$ cat config.mk
export PLATFORM = ihp-sg13g2
export DESIGN_NAME = sipo_deserializer
export DESIGN_NICKNAME = d
export VERILOG_FILES = /design/src/rtl/sipo_pkg.sv /design/src/rtl/sipo_shift_core.sv /design/src/rtl/sipo_deserializer.sv
export SDC_FILE = /design/constraint.sdc
export NUM_CORES = 1
export LEC_CHECK = 0
export BUFFER_PORTS_ARGS = -buffer_cell sg13g2_buf_2
export CAP_MARGIN = 10
export CORE_MARGIN = 30
export CORE_UTILIZATION = 30
export DETAILED_ROUTE_END_ITERATION = 8
export SLEW_MARGIN = 20
export SYNTH_ARGS = -nofsm -noshare
export SYNTH_HDL_FRONTEND = slang
export SYNTH_SLANG_ARGS = --single-unit
$ cat constraint.sdc
create_clock -name clk -period 2.8 [get_ports clk]
set_clock_uncertainty 0.05 [all_clocks]
set_input_delay 0.56 -clock clk [delete_from_list [all_inputs] [get_ports clk]]
set_output_delay 0.56 -clock clk [all_outputs]
set_load 0.03 [all_outputs]
$ cat src/rtl/sipo_pkg.sv
// Shared types and constants for the serial-in/parallel-out deserializer.
package sipo_pkg;

  typedef enum logic [0:0] {
    IDLE  = 1'b0,
    SHIFT = 1'b1
  } state_t;

  localparam logic DIR_MSB_FIRST = 1'b0;
  localparam logic DIR_LSB_FIRST = 1'b1;

endpackage

$ cat src/rtl/sipo_shift_core.sv
// WIDTH-bit shift register. A first-bit load clears the word and places the
// bit at the entry end chosen by dir; a shift moves the word one place toward
// the far end. next_word exposes the value being written on this edge so the
// top level can capture a completed word without an extra cycle.
module sipo_shift_core
  import sipo_pkg::*;
#(
  parameter int WIDTH = 4
) (
  input  logic             clk,
  input  logic             reset,
  input  logic             load_first,
  input  logic             shift_en,
  input  logic             dir,
  input  logic             bit_in,
  output logic [WIDTH-1:0] word,
  output logic [WIDTH-1:0] next_word
);

  // Next register value; load_first takes priority over shift_en.
  always_comb begin
    next_word = word;
    if (load_first) begin
      next_word = '0;
      if (dir == DIR_MSB_FIRST) next_word[0] = bit_in;
      else                      next_word[WIDTH-1] = bit_in;
    end else if (shift_en) begin
      if (dir == DIR_MSB_FIRST) next_word = {word[WIDTH-2:0], bit_in};
      else                      next_word = {bit_in, word[WIDTH-1:1]};
    end
  end

  // Shift register storage, cleared asynchronously.
  always_ff @(posedge clk or negedge reset) begin
    if (!reset) word <= '0;
    else        word <= next_word;
  end

endmodule

$ cat src/rtl/sipo_deserializer.sv
// Serial-in/parallel-out deserializer with frame_start alignment, per-frame
// bit order, a valid/ready output holding register and a sticky overrun flag.
//
// state | meaning
// ------+-------------------------------------------------------------
// IDLE  | waiting for serial_valid && frame_start; other bits ignored
// SHIFT | collecting bits 1..WIDTH-1 of the current frame
module sipo_deserializer
  import sipo_pkg::*;
#(
  parameter int WIDTH = 4
) (
  input  logic             clk,
  input  logic             reset,
  input  logic             serial_in,
  input  logic             serial_valid,
  input  logic             frame_start,
  input  logic             dir,
  input  logic             data_ready,
  input  logic             ovr_clear,
  output logic [WIDTH-1:0] parallel_data,
  output logic             data_valid,
  output logic             busy,
  output logic             overrun
);

  localparam int CNT_W = $clog2(WIDTH + 1);
  localparam logic [CNT_W-1:0] LAST_CNT = CNT_W'(WIDTH - 1);

  state_t           state;
  logic [CNT_W-1:0] count;
  logic             dir_lat;
  logic             load_first;
  logic             shift_en;
  logic             core_dir;
  logic             complete;
  logic [WIDTH-1:0] sr_word;
  logic [WIDTH-1:0] sr_next;

  // A frame_start restarts the frame from any state; plain bits only count in SHIFT.
  always_comb begin
    load_first = serial_valid && frame_start;
    shift_en   = serial_valid && !frame_start && (state == SHIFT);
    core_dir   = load_first ? dir : dir_lat;
    complete   = shift_en && (count == LAST_CNT);
  end

  sipo_shift_core #(
    .WIDTH(WIDTH)
  ) u_shift_core (
    .clk       (clk),
    .reset     (reset),
    .load_first(load_first),
    .shift_en  (shift_en),
    .dir       (core_dir),
    .bit_in    (serial_in),
    .word      (sr_word),
    .next_word (sr_next)
  );

  // Frame sequencing: state, bit count and the direction latched for the frame.
  always_ff @(posedge clk or negedge reset) begin
    if (!reset) begin
      state   <= IDLE;
      busy    <= 1'b0;
      count   <= '0;
      dir_lat <= DIR_MSB_FIRST;
    end else if (load_first) begin
      state   <= SHIFT;
      busy    <= 1'b1;
      count   <= CNT_W'(1);
      dir_lat <= dir;
    end else if (complete) begin
      state <= IDLE;
      busy  <= 1'b0;
      count <= '0;
    end else if (shift_en) begin
      count <= count + CNT_W'(1);
    end
  end

  // Output holding register and handshake; a word that cannot be stored is dropped.
  always_ff @(posedge clk or negedge reset) begin
    if (!reset) begin
      parallel_data <= '0;
      data_valid    <= 1'b0;
      overrun       <= 1'b0;
    end else begin
      if (complete && (!data_valid || data_ready)) begin
        parallel_data <= sr_next;
        data_valid    <= 1'b1;
      end else if (data_valid && data_ready) begin
        data_valid <= 1'b0;
      end

      if (complete && data_valid && !data_ready) overrun <= 1'b1;
      else if (ovr_clear)                        overrun <= 1'b0;
    end
  end

endmodule

Word level (Yosys, flattened, before mapping) --
Index checks and enable logic that the tools add are counted.
Word-level totals: register bits after elaboration 15, latch bits 0, RAM bits 0, bits in read-only memories 0, input port bits 8, output and inout port bits 7, word-level logic and storage cells 40, memories 0
Cells by class: $add $sub $neg 1, $mul 0, div/mod/pow operators 0, magnitude comparators 0, equality and inequality tests 1, shift-type cells 0, multiplexer cells 15, bitwise gates (word level) 0, reduce and logical (&&, ||, !) cells 16
Operators with widths (count):
- 4-bit two-way mux | 3
- 1-bit two-way mux | 9
- 3-bit two-way mux | 3
- 1-bit logical AND | 8
- 2-bit nonzero test | 3
- 3-bit by 1-bit adder with 3-bit output, second input constant | 1
- 3-bit by 2-bit equality test with 1-bit output, second input constant | 1
- 1-bit zero test | 3
- 3-bit nonzero test | 1
- 1-bit logical OR | 1

Longest topological paths before layout --
Gate-level depths: netlist of the first run.
depth after elaboration 7, mapped depth 5, gate-level depth less buffers 4

By module --
Synthesis of the first run repeated with hierarchy kept, for this count alone.
Second synthesis, totals: cells, all modules 65, area total of the unflattened synthesis 1262.7 um^2
By module, submodules not included:
- sipo_deserializer | times used 1, cells an instance 39, area an instance 856.4 um^2, seq. area each 538.9 um^2
- sipo_shift_core | times used 1, cells an instance 26, area an instance 406.4 um^2, seq. area each 196.0 um^2

Least setup slack after synthesis of the first run --
OpenSTA, ideal clock, no wires.
path kind in2reg, start input port frame_start, end register parallel_data[0], library setup time 0.122 ns, arrival time 1.173 ns, data required time 2.628 ns, setup slack 1.454 ns, stages 4, path buffers 1, cell sequence buf_8 nand2b_2 nor4_2 mux2_1
Between the ends: cells in the longest elaborated chain, start to end 5, elaborated cells between the ends (all ways) 11, classes of those cells mux (5); reduce/logical (6)
Ends and longest elaborated chain:
- start, declared | line sipo_deserializer.sv:17 | input logic frame_start,
- 1-bit logical AND / 1-bit zero test (equally long branches) | line sipo_deserializer.sv:42, sipo_deserializer.sv:43
- 1-bit two-way mux / 1-bit logical AND (equally long branches)
- 4-bit two-way mux / 1-bit logical AND (equally long branches) | line sipo_shift_core.sv:28, sipo_deserializer.sv:43
- 4-bit two-way mux / 1-bit logical AND (equally long branches) | line sipo_shift_core.sv:27, sipo_deserializer.sv:45
- 4-bit two-way mux / 1-bit logical AND (equally long branches) | line sipo_shift_core.sv:23, sipo_deserializer.sv:89
- end signal, assigned | line sipo_deserializer.sv:90 | parallel_data <= sr_next;
- end, declared | line sipo_deserializer.sv:21 | output logic [WIDTH-1:0] parallel_data,
Several ways; a longest one is shown, not always the timed one. A chain may end at the register's enable or synchronous reset.

Worst setup path after layout of the first run --
start input port serial_valid, end register parallel_data[0]
Between the ends: cells in the longest elaborated chain, start to end 5, elaborated cells between the ends (all ways) 10, classes of those cells mux (5); reduce/logical (5)
Ends and longest elaborated chain:
- start, declared | line sipo_deserializer.sv:16 | input logic serial_valid,
- 1-bit logical AND | line sipo_deserializer.sv:42 | load_first = serial_valid && frame_start;
- 1-bit two-way mux
- 4-bit two-way mux | line sipo_shift_core.sv:28 | if (dir == DIR_MSB_FIRST) next_word = {word[WIDTH-2:0], bit_in};
- 4-bit two-way mux | line sipo_shift_core.sv:27 | end else if (shift_en) begin
- 4-bit two-way mux | line sipo_shift_core.sv:23 | if (load_first) begin
Several ways; a longest one is shown, not always the timed one.

==> results_dict.tcl, run 1 <==
set metrics [dict create \
    outcome "complete, no violations" \
    hp-class "reg -> reg" \
    wirelength_um 2515 \
    cts_tree "built" \
    finalSetupViolCount 0 \
    slew_headroom_pct 86.88 \
    synth_common_cells "dfrbpq_1 (15), inv_1 (9), o21ai_1 (8)" \
    final_core_util_pct 35.51 \
    core_sq_um 4257 \
    place_hpwl_um 1983 \
    io_buffers 14 \
    crit_fanout 8 \
    yosysSeqAreaShare_pct 55.25 \
    start_kind "input port" \
    synthCells 73 \
    clkLatencyLatePin_ns 0.18 \
    n_tap_cell 0 \
    yosys.area.top_type "dfrbpq_1" \
    avgViaCountPerCell 6.031 \
    irDropWorstVdd_v 0.002498 \
    fin_crit_ns 1.371 \
    rows 17 \
    dp_cells 90 \
    wl_metal3_um 1172 \
    antenna_found_initial 0 \
    worstHoldStart "count[1]" \
    syn_to_final_growth_pct 13.64 \
    cts_buffers 5 \
    power_density_nw_per_um2 376.7 \
    postCtsHoldBufs 0 \
    clockRootBuffer "buf_2" \
    dieWidth_um 126.6 \
    drive_gt1_share_pct 21.88 \
    drt-initial-drc-count 43 \
    path_class "in -> reg" \
    cts_buffer_depth 2 \
    yosysMostFrequentCell "dfrbpq_1" \
    ys.flop_type "dfrbpq_1" \
    path_clk_slew_ns 0.05 \
    synth_top_area_share_pct 55.25 \
    ys_types 23 \
    power_leakage_nw 175.5 \
    wl_per_cell_um 26.20 \
    max_slew.worst_pin.slew_ns 0.3290 \
    whs_ns 0.2608 \
    synthTopCellsByArea "dfrbpq_1 (55%), mux2_1 (6.8%), o21ai_1 (5.5%), nor2b_1 (4.1%), inv_1 (3.7%)" \
    hold-path-endpoint "count[1]" \
    grt_pass1_wl_um 3801 \
    fin_cells 96 \
    p_clk_share_pct 14.6 \
    grt_setup_unrepaired "no" \
    diodes 0 \
    drt-metal2-wl_um 1322 \
    overflow 0 \
    route.antenna.remaining_nets 0 \
    io_pins 15 \
    cts.sinks 15 \
    grt_pass1_vias 582 \
    slew_viol_final 0 \
    syn_area_sq_um 1330 \
    cts_resized 0 \
    fin_nets 105 \
    min_period_over_period_pct 48.95 \
    r2r_end "parallel_data[0]" \
    critical_path.endpoint_type "flip-flop" \
    ff2ff_setup_slack_ns 1.66 \
    finalPower_w 0.0005693 \
    start_util_pct 31.24 \
    grt_start_max_net_pins 9 \
    swShare_pct 23.42 \
    drv_fanout 0 \
    drtPass1Iterations 4 \
    synth_fp_nets 81 \
    p_comb_share_pct 20.3 \
    min_delay_path_depth 1 \
    p_int_w 0.0004358 \
    post-cts-setup-buffers 0 \
    max_clock_freq_mhz 729.6 \
    r2r_cells 3 \
    required_ns 2.82 \
    hold_viol 0 \
    timing.rr.start "state" \
    ys_ff_latch 15 \
    switchingPower_w 0.0001333 \
    cp.arrival_ns 1.39 \
    syn_avg_cell_area_sq_um 18.22 \
    grt_use_total_pct 2.289 \
    fillers 284 \
    gp_congestion 0.4736 \
    die_h_um 126.6 \
    drv_cap 0 \
    yosysWarningCount 1 \
    fin_tns_setup_ns 0 \
    seq_power_share_pct 65.0 \
    dr_wl_metal4_um 20 \
    via_count 579 \
    fp.dieArea_sq_um 16020 \
    post-route-drc-count 0 \
    htree_levels 2 \
]
## sequential cells by signal, summed over array words and instances, names as in the netlist
signal and flops:
count 3, data_valid 1, dir_lat 1, overrun 1, parallel_data 4, state 1
u_shift_core.word 4
## cells by family after synthesis
| kind of cell | count (synthesis) | share of synthesized area, % |
|---|---|---|
| AO/OA/AOI/OAI | 17 | 13.37 |
| buffers and inverters | 11 | 6.139 |
| flip-flops | 15 | 55.25 |
| multiplexers | 5 | 6.821 |
| AND/OR/NAND/NOR | 25 | 18.42 |
## placed cells by master (no fill, tap or decap), types with 2 or more instances in the layout
cell / netlist / final
buf_1: 0 / 5
dfrbpq_1: 15 / 15
buf_2: 1 / 19
a21oi_1: 3 / 3
o21ai_1: 8 / 8
and2_1: 2 / 2
a221oi_1: 2 / 2
nor2_1: 2 / 2
nand2_1: 4 / 4
inv_1: 9 / 10
nor2b_1: 6 / 6
a21o_1: 3 / 3
nand3_1: 3 / 3
mux2_1: 5 / 5
## worst max-delay path, stage by stage
cell,delay (ns)
buf_2,0.06
buf_1,0.14
nand2b_2,0.09
nor4_2,0.31
mux2_1,0.23
## routing by layer
| metal | global-route usage, % | vias up | part of all wire, % |
|---|---|---|---|
| Metal4 | 0 | 0 | 0.80 |
| Metal2 | 5.519 | 267 | 53 |
| Metal5 | 0 | - | 0 |
| Metal1 | - | 308 | - |
| Metal3 | 3.822 | 4 | 47 |
## layout make-up
cell class,instances,area (sq um),share of cell area (%)
Clock buffer,5,45.36,3.001
Clock inverter,1,5.443,0.3601
Inverter,9,48.99,3.241
Multi-Input combinational cell,47,513.5,33.97
Sequential cell,15,734.8,48.62
Timing Repair Buffer,19,163.3,10.80
## power by group through the flow
| stage | combinational [W] | clock [W] | sequential [W] |
|---|---|---|---|
| global placement | 0.000119 | 0 | 0.000374 |
| global route | 0.000127 | 0.0000952 | 0.000374 |
| finish | 0.000116 | 0.0000834 | 0.000370 |
| detailed placement | 0.000118 | 0 | 0.000375 |
| CTS | 0.000119 | 0.0000864 | 0.000371 |
| floorplan | 0.0000528 | 0 | 0.000395 |
## worst max-delay path by stage
stage	start	endpoint	slack [ns]	cells past startpoint
after CTS	serial_valid	parallel_data[0]	1.44	5
after global routing	serial_valid	u_shift_core.word[1]	1.40	6
after floorplan	frame_start	parallel_data[0]	1.45	4
after detailed placement	serial_valid	parallel_data[0]	1.24	5
final	serial_valid	parallel_data[0]	1.43	5
after global placement	serial_valid	parallel_data[3]	1.24	5
## metrics by stage
stage               cell area (sq um)  setup WS [ns]
finish                           1511          1.429
global route                     1511          1.403
CTS                              1511          1.439
floorplan                        1330          1.454
global placement                 1461          1.241
detailed placement               1461          1.236
Note: power is estimated with default switching activity, not from simulation.
==> run 2: changes to the inputs <==
--- a/config.mk
+++ b/config.mk
@@ -5,6 +5,7 @@
 export SDC_FILE = /design/constraint.sdc
 export NUM_CORES = 1
 export LEC_CHECK = 0
+export ABC_AREA = 1
 export BUFFER_PORTS_ARGS = -buffer_cell sg13g2_buf_2
 export CAP_MARGIN = 10
 export CORE_MARGIN = 30
==> constraint.sdc (replaced) <==
create_clock -name clk -period 1.3 [get_ports clk]
set_clock_uncertainty 0.05 [all_clocks]
set_input_delay 0.26 -clock clk [delete_from_list [all_inputs] [get_ports clk]]
set_output_delay 0.26 -clock clk [all_outputs]
set_load 0.03 [all_outputs]
==> run 2 against run 1 <==
Against the previous run:
- clock power is 110% higher
- via count shrank 2.9%
- setup slack lost 1.2 ns
- critical path type is now reg -> reg
- largest cell class unchanged
- highest routed layer unchanged
==> results_dict.tcl, run 2 <==
set metrics [dict create \
    hold-path-endpoint "overrun" \
    core_sq_um 3861 \
    route.antenna.remaining_nets 0 \
    crit_fanout 6 \
    wirelength_um 2175 \
    min_period_over_period_pct 82.42 \
    synth_top_area_share_pct 58.95 \
    n_tap_cell 0 \
    htree_levels 2 \
    fin_crit_ns 1.072 \
    die_h_um 124.5 \
    grt_use_total_pct 2.079 \
    yosysWarningCount 1 \
    overflow 0 \
    irDropWorstVdd_v 0.006962 \
    rows 16 \
    grt_start_max_net_pins 7 \
    fin_nets 111 \
    required_ns 1.31 \
    wl_per_cell_um 21.32 \
    place_area_sq_um 1403 \
    cts_resized 0 \
    syn_avg_cell_area_sq_um 15.98 \
    hp-class "in -> reg" \
    ff2ff_setup_slack_ns 0.23 \
    slew_viol_final 0 \
    io_buffers 14 \
    worstHoldStart "ovr_clear" \
    power_density_nw_per_um2 791.6 \
    fillers 260 \
    drtPass1Iterations 4 \
    outcome "complete, no violations" \
    min_delay_path_depth 2 \
    diodes 0 \
    post-route-drc-count 0 \
    place_hpwl_um 1765 \
    postCtsHoldBufs 0 \
    antenna_found_initial 0 \
    dr_wl_metal4_um 4 \
    via_count 562 \
    max_clock_freq_mhz 933.3 \
    gp_congestion 0.5129 \
    r2r_cells 8 \
    yosys.area.top_type "dfrbpq_1" \
    path_clk_slew_ns 0.05 \
    drv_fanout 0 \
    post-cts-setup-buffers 0 \
    synth_fp_nets 86 \
    critPathMaxStageDelay_ns 0.23 \
    reg.largest.list "parallel_data x4, u_shift_core.word x4, count x3" \
    synth_common_cells "nand2_1 (26), dfrbpq_1 (15), inv_1 (9)" \
    synthCells 78 \
    cts_buffers 5 \
    power_leakage_nw 154.1 \
    ys_ff_latch 15 \
    synthTopCellsByArea "dfrbpq_1 (59%), nand2_1 (15%), nand3_1 (5.1%), inv_1 (3.9%), o21ai_1 (3.6%)" \
    grt_setup_unrepaired "no" \
    final_cell_mix "nand2_1 (26), buf_2 (19), dfrbpq_1 (15)" \
    hold_viol 0 \
    dieWidth_um 124.5 \
    avgViaCountPerCell 5.510 \
    drv_cap 0 \
    cp.arrival_ns 1.08 \
    slowest_stage "dfrbpq_1" \
    start_util_pct 32.28 \
    syn_to_final_growth_pct 16.59 \
    drt-metal2-wl_um 1079 \
    grt_pass1_wl_um 3441 \
    drt-initial-drc-count 15 \
    fin_area_sq_um 1453 \
    critical_path.endpoint_type "flip-flop" \
    start_kind "flip-flop" \
    slew_headroom_pct 93.01 \
    yosysMostFrequentCell "nand2_1" \
    layout_commonest_cell "nand2_1" \
    path_cells "nand2_2, nor2_2, nand2_2, nor3_2, nand2b_2, inv_4, nand2_1, nand2_1" \
    cts.sinks 15 \
    drive_gt1_share_pct 25.49 \
    clockRootBuffer "buf_2" \
    clkLatencyLatePin_ns 0.18 \
    fin_tns_setup_ns 0 \
    cts_buffer_depth 2 \
    grt_pass1_vias 554 \
    wl_metal3_um 1091 \
    ys_types 15 \
    max_slew.worst_pin.slew_ns 0.1753 \
    r2r_end "parallel_data[2]" \
    timing.rr.start "state" \
    ys.flop_type "dfrbpq_1" \
    syn_area_sq_um 1246 \
    finalSetupViolCount 0 \
    fp.dieArea_sq_um 15490 \
    cts_tree "built" \
    path_class "reg -> reg" \
    io_pins 15 \
    yosysSeqAreaShare_pct 58.95 \
]
## run 2: through the flow
stage	total power, W	hold WS (ns)	utilization (%)	setup WS [ns]	cells
global route	0.001204	0.1667	37.64	0.1165	102
floorplan	0.0009007	0.2171	-	0.2734	78
global placement	0.0009867	0.2302	36.33	0.1542	96
detailed placement	0.0009879	0.2341	36.33	0.1221	96
finish	0.001151	0.1734	37.64	0.2285	102
CTS	0.001163	0.1672	37.64	0.2125	102
## run 2: cell type report
type / count / area, sq um / area share (%)
clock buffer: 5 / 45.36 / 3.121
clock inverter: 1 / 5.443 / 0.3745
inverter: 10 / 59.88 / 4.120
multi-input combinational: 53 / 451.8 / 31.09
sequential: 15 / 734.8 / 50.56
timing repair buffer: 18 / 156.0 / 10.74
## run 2: worst max-delay path by stage
stage,startpoint,end,slack [ns]
after global routing,state,parallel_data[2],0.12
final,state,parallel_data[2],0.23
after floorplan,state,parallel_data[0],0.27
after detailed placement,serial_valid,parallel_data[2],0.12
after CTS,state,parallel_data[2],0.21
after global placement,serial_valid,parallel_data[2],0.15
## run 2: cells by family (layout without fill, tap and decap cells)
| group | count (synthesis) | count (layout) | synth area share [%] |
|---|---|---|---|
| simple gates | 46 | 46 | 30.86 |
| flops | 15 | 15 | 58.95 |
| compound gates | 7 | 7 | 5.386 |
| buf+inv | 10 | 34 | 4.803 |
## run 2: routing by layer
layer,GRT usage [%],part of all wire (%),vias up
Metal4,0,0.18,0
Metal5,0,0,-
Metal1,-,-,302
Metal3,3.798,50,2
Metal2,4.589,50,258
## run 2: critical path, delay by kind of cell, from the launching register on
family / cells / cell delay, ns
simple gates: 7 / 0.62
buf+inv: 1 / 0.05
flops: 1 / 0.23
## run 2: where the power goes
group,internal [W],switching (W),total (W)
combinational,0.0000760,0.000132,0.000208
sequential,0.000739,0.0000281,0.000767
clock,0.0000781,0.0000971,0.000175
==> run 3: changes to the inputs <==
==> constraint.sdc (replaced) <==
create_clock -name clk -period 1 [get_ports clk]
set_clock_uncertainty 0.05 [all_clocks]
set_input_delay 0.2 -clock clk [delete_from_list [all_inputs] [get_ports clk]]
set_output_delay 0.2 -clock clk [all_outputs]
set_load 0.03 [all_outputs]
==> run 3 against run 2 <==
Against the previous run:
- sequential share of layout area decreased by 2.0 points
- fmax increased by 18%
- sequential power increased by 30%
- clock-buffer cell count unchanged
- clock power increased by 34%
- wire length decreased by 1.9%
==> results_dict.tcl, run 3 (synthesis results as in run 2) <==
set metrics [dict create \
    metal4_usage_pct 0 \
    cp.arrival_ns 0.92 \
    max_slew.worst_pin.slew_ns 0.1457 \
    crit_fanout 6 \
    drv_cap 0 \
    swShare_pct 22.39 \
    dieWidth_um 124.5 \
    min_delay_path_depth 2 \
    grt_pass1_wl_um 3492 \
    r2r_cells 8 \
    p_int_w 0.001171 \
    drtPass1Iterations 4 \
    io_pins 15 \
    power_density_nw_per_um2 995.2 \
    whs_ns 0.1106 \
    clkLatencyLatePin_ns 0.18 \
    critical_path.endpoint_type "flip-flop" \
    cts.sinks 15 \
    grt.metal3_usage_pct 3.775 \
    p_comb_share_pct 18.6 \
    seq_power_share_pct 66.0 \
    required_ns 1.01 \
    place_hpwl_um 1785 \
    start_util_pct 32.28 \
    worstHoldStart "ovr_clear" \
    finalPower_w 0.001510 \
    slew_viol_final 0 \
    gp_congestion 0.5128 \
    power_leakage_nw 149.2 \
    io_buffers 14 \
    core_sq_um 3861 \
    hp-class "in -> reg" \
    postCtsHoldBufs 0 \
    multiInputGateArea_sq_um 451.8 \
    metal2_usage_pct 4.706 \
    die_h_um 124.5 \
    grt_pass1_vias 602 \
    layout_commonest_cell "nand2_1" \
    cts_buffer_depth 2 \
    finalSetupViolCount 0 \
    min_period_over_period_pct 90.91 \
    grt_start_max_net_pins 7 \
    max_clock_freq_mhz 1100 \
    post-route-drc-count 0 \
    busiest_layer "Metal2" \
    htree_levels 2 \
    clockRootBuffer "buf_2" \
    grt_setup_unrepaired "no" \
    hold-path-endpoint "overrun" \
    irDropWorstVdd_v 0.007857 \
    antenna_found_initial 0 \
    setup_ws_ns 0.09093 \
    route.antenna.remaining_nets 0 \
    fp.dieArea_sq_um 15490 \
    diodes 0 \
    overflow 0 \
    timing.rr.start "state" \
    n_tap_cell 0 \
    dp_slack_ns -0.003939 \
    r2r_end "parallel_data[2]" \
    grt_use_total_pct 2.099 \
    ff2ff_setup_slack_ns 0.09 \
    path_class "reg -> reg" \
    syn_to_final_growth_pct 21.69 \
    via_count 556 \
    wirelength_um 2133 \
    path_clk_slew_ns 0.05 \
    fin_nets 119 \
    switchingPower_w 0.0003380 \
    final_cell_mix "nand2_1 (26), buf_2 (21), dfrbpq_1 (14)" \
    drive_gt1_share_pct 26.36 \
    slew_headroom_pct 94.19 \
    drv_fanout 0 \
    reg.largest.list "parallel_data x4, u_shift_core.word x4, count x3" \
    cts_buffers 5 \
    fin_crit_ns 0.9091 \
    avgViaCountPerCell 5.055 \
    fillers 260 \
    start_kind "flip-flop" \
    p_clk_share_pct 15.5 \
    wl_per_cell_um 19.39 \
    cts_tree "built" \
    hold_viol 0 \
    drt-initial-drc-count 17 \
    regArea_sq_um 736.6 \
    outcome "complete, no violations" \
    rows 16 \
]
## run 3: cell count changes in the layout (fill, tap and decap cells not counted), sizes merged
cell / delta
buf: +8
## run 3: layer usage
layer | wire length [um] | share of wire [%]
Metal5 | 0 | 0
Metal4 | 7 | 0.33
Metal3 | 1061 | 50
Metal2 | 1064 | 50
## run 3: repair_timing
item	in CTS	in global routing
gates resized for setup	0	0
setup endpoints to repair	0	1
setup buffers	0	2
## run 3: stage by stage
step                  TNS, ns  cells  area [sq um]  utilization (%)
floorplan                   0     78          1248                -
global placement            0    102          1452            37.59
detailed placement  -0.003939    102          1452            37.59
CTS                         0    108          1502            38.91
global route                0    110          1517            39.29
finish                      0    110          1517            39.29
## run 3: cell type report
class / instances / area share [%]
flip-flops and latches: 15 / 48.56
multi-input cells: 53 / 29.78
repair buffers: 26 / 14.35
inverters: 10 / 3.947
clock buffers: 5 / 2.990
clock inverters: 1 / 0.3589
## run 3: worst max-delay path, stage by stage (launching register included)
cell and delay, ns:
dfrbpq_2 0.21, nand2_2 0.06, nor2_2 0.07, nand2_2 0.06, nor3_2 0.10, nand2b_2 0.13
inv_4 0.05, nand2_1 0.05, nand2_1 0.04
## run 3: power groups by stage
stage,registers [W],clock network [W],logic [W]
final,0.000996,0.000234,0.000280
after CTS,0.000998,0.000241,0.000285
after global placement,0.00101,0,0.000283
after detailed placement,0.00101,0,0.000281
after global routing,0.00101,0.000261,0.000316
after floorplan,0.00107,0,0.000102
## run 3: worst max path at each step
stage,cells past startpoint,startpoint,slack (ns),end
after floorplan,8,state,0.04,parallel_data[0]
after global placement,8,frame_start,0.007,parallel_data[3]
after detailed placement,9,serial_valid,-0.004,parallel_data[2]
after CTS,8,state,0.07,parallel_data[2]
after global routing,8,state,0.005,parallel_data[0]
final,8,state,0.09,parallel_data[2]
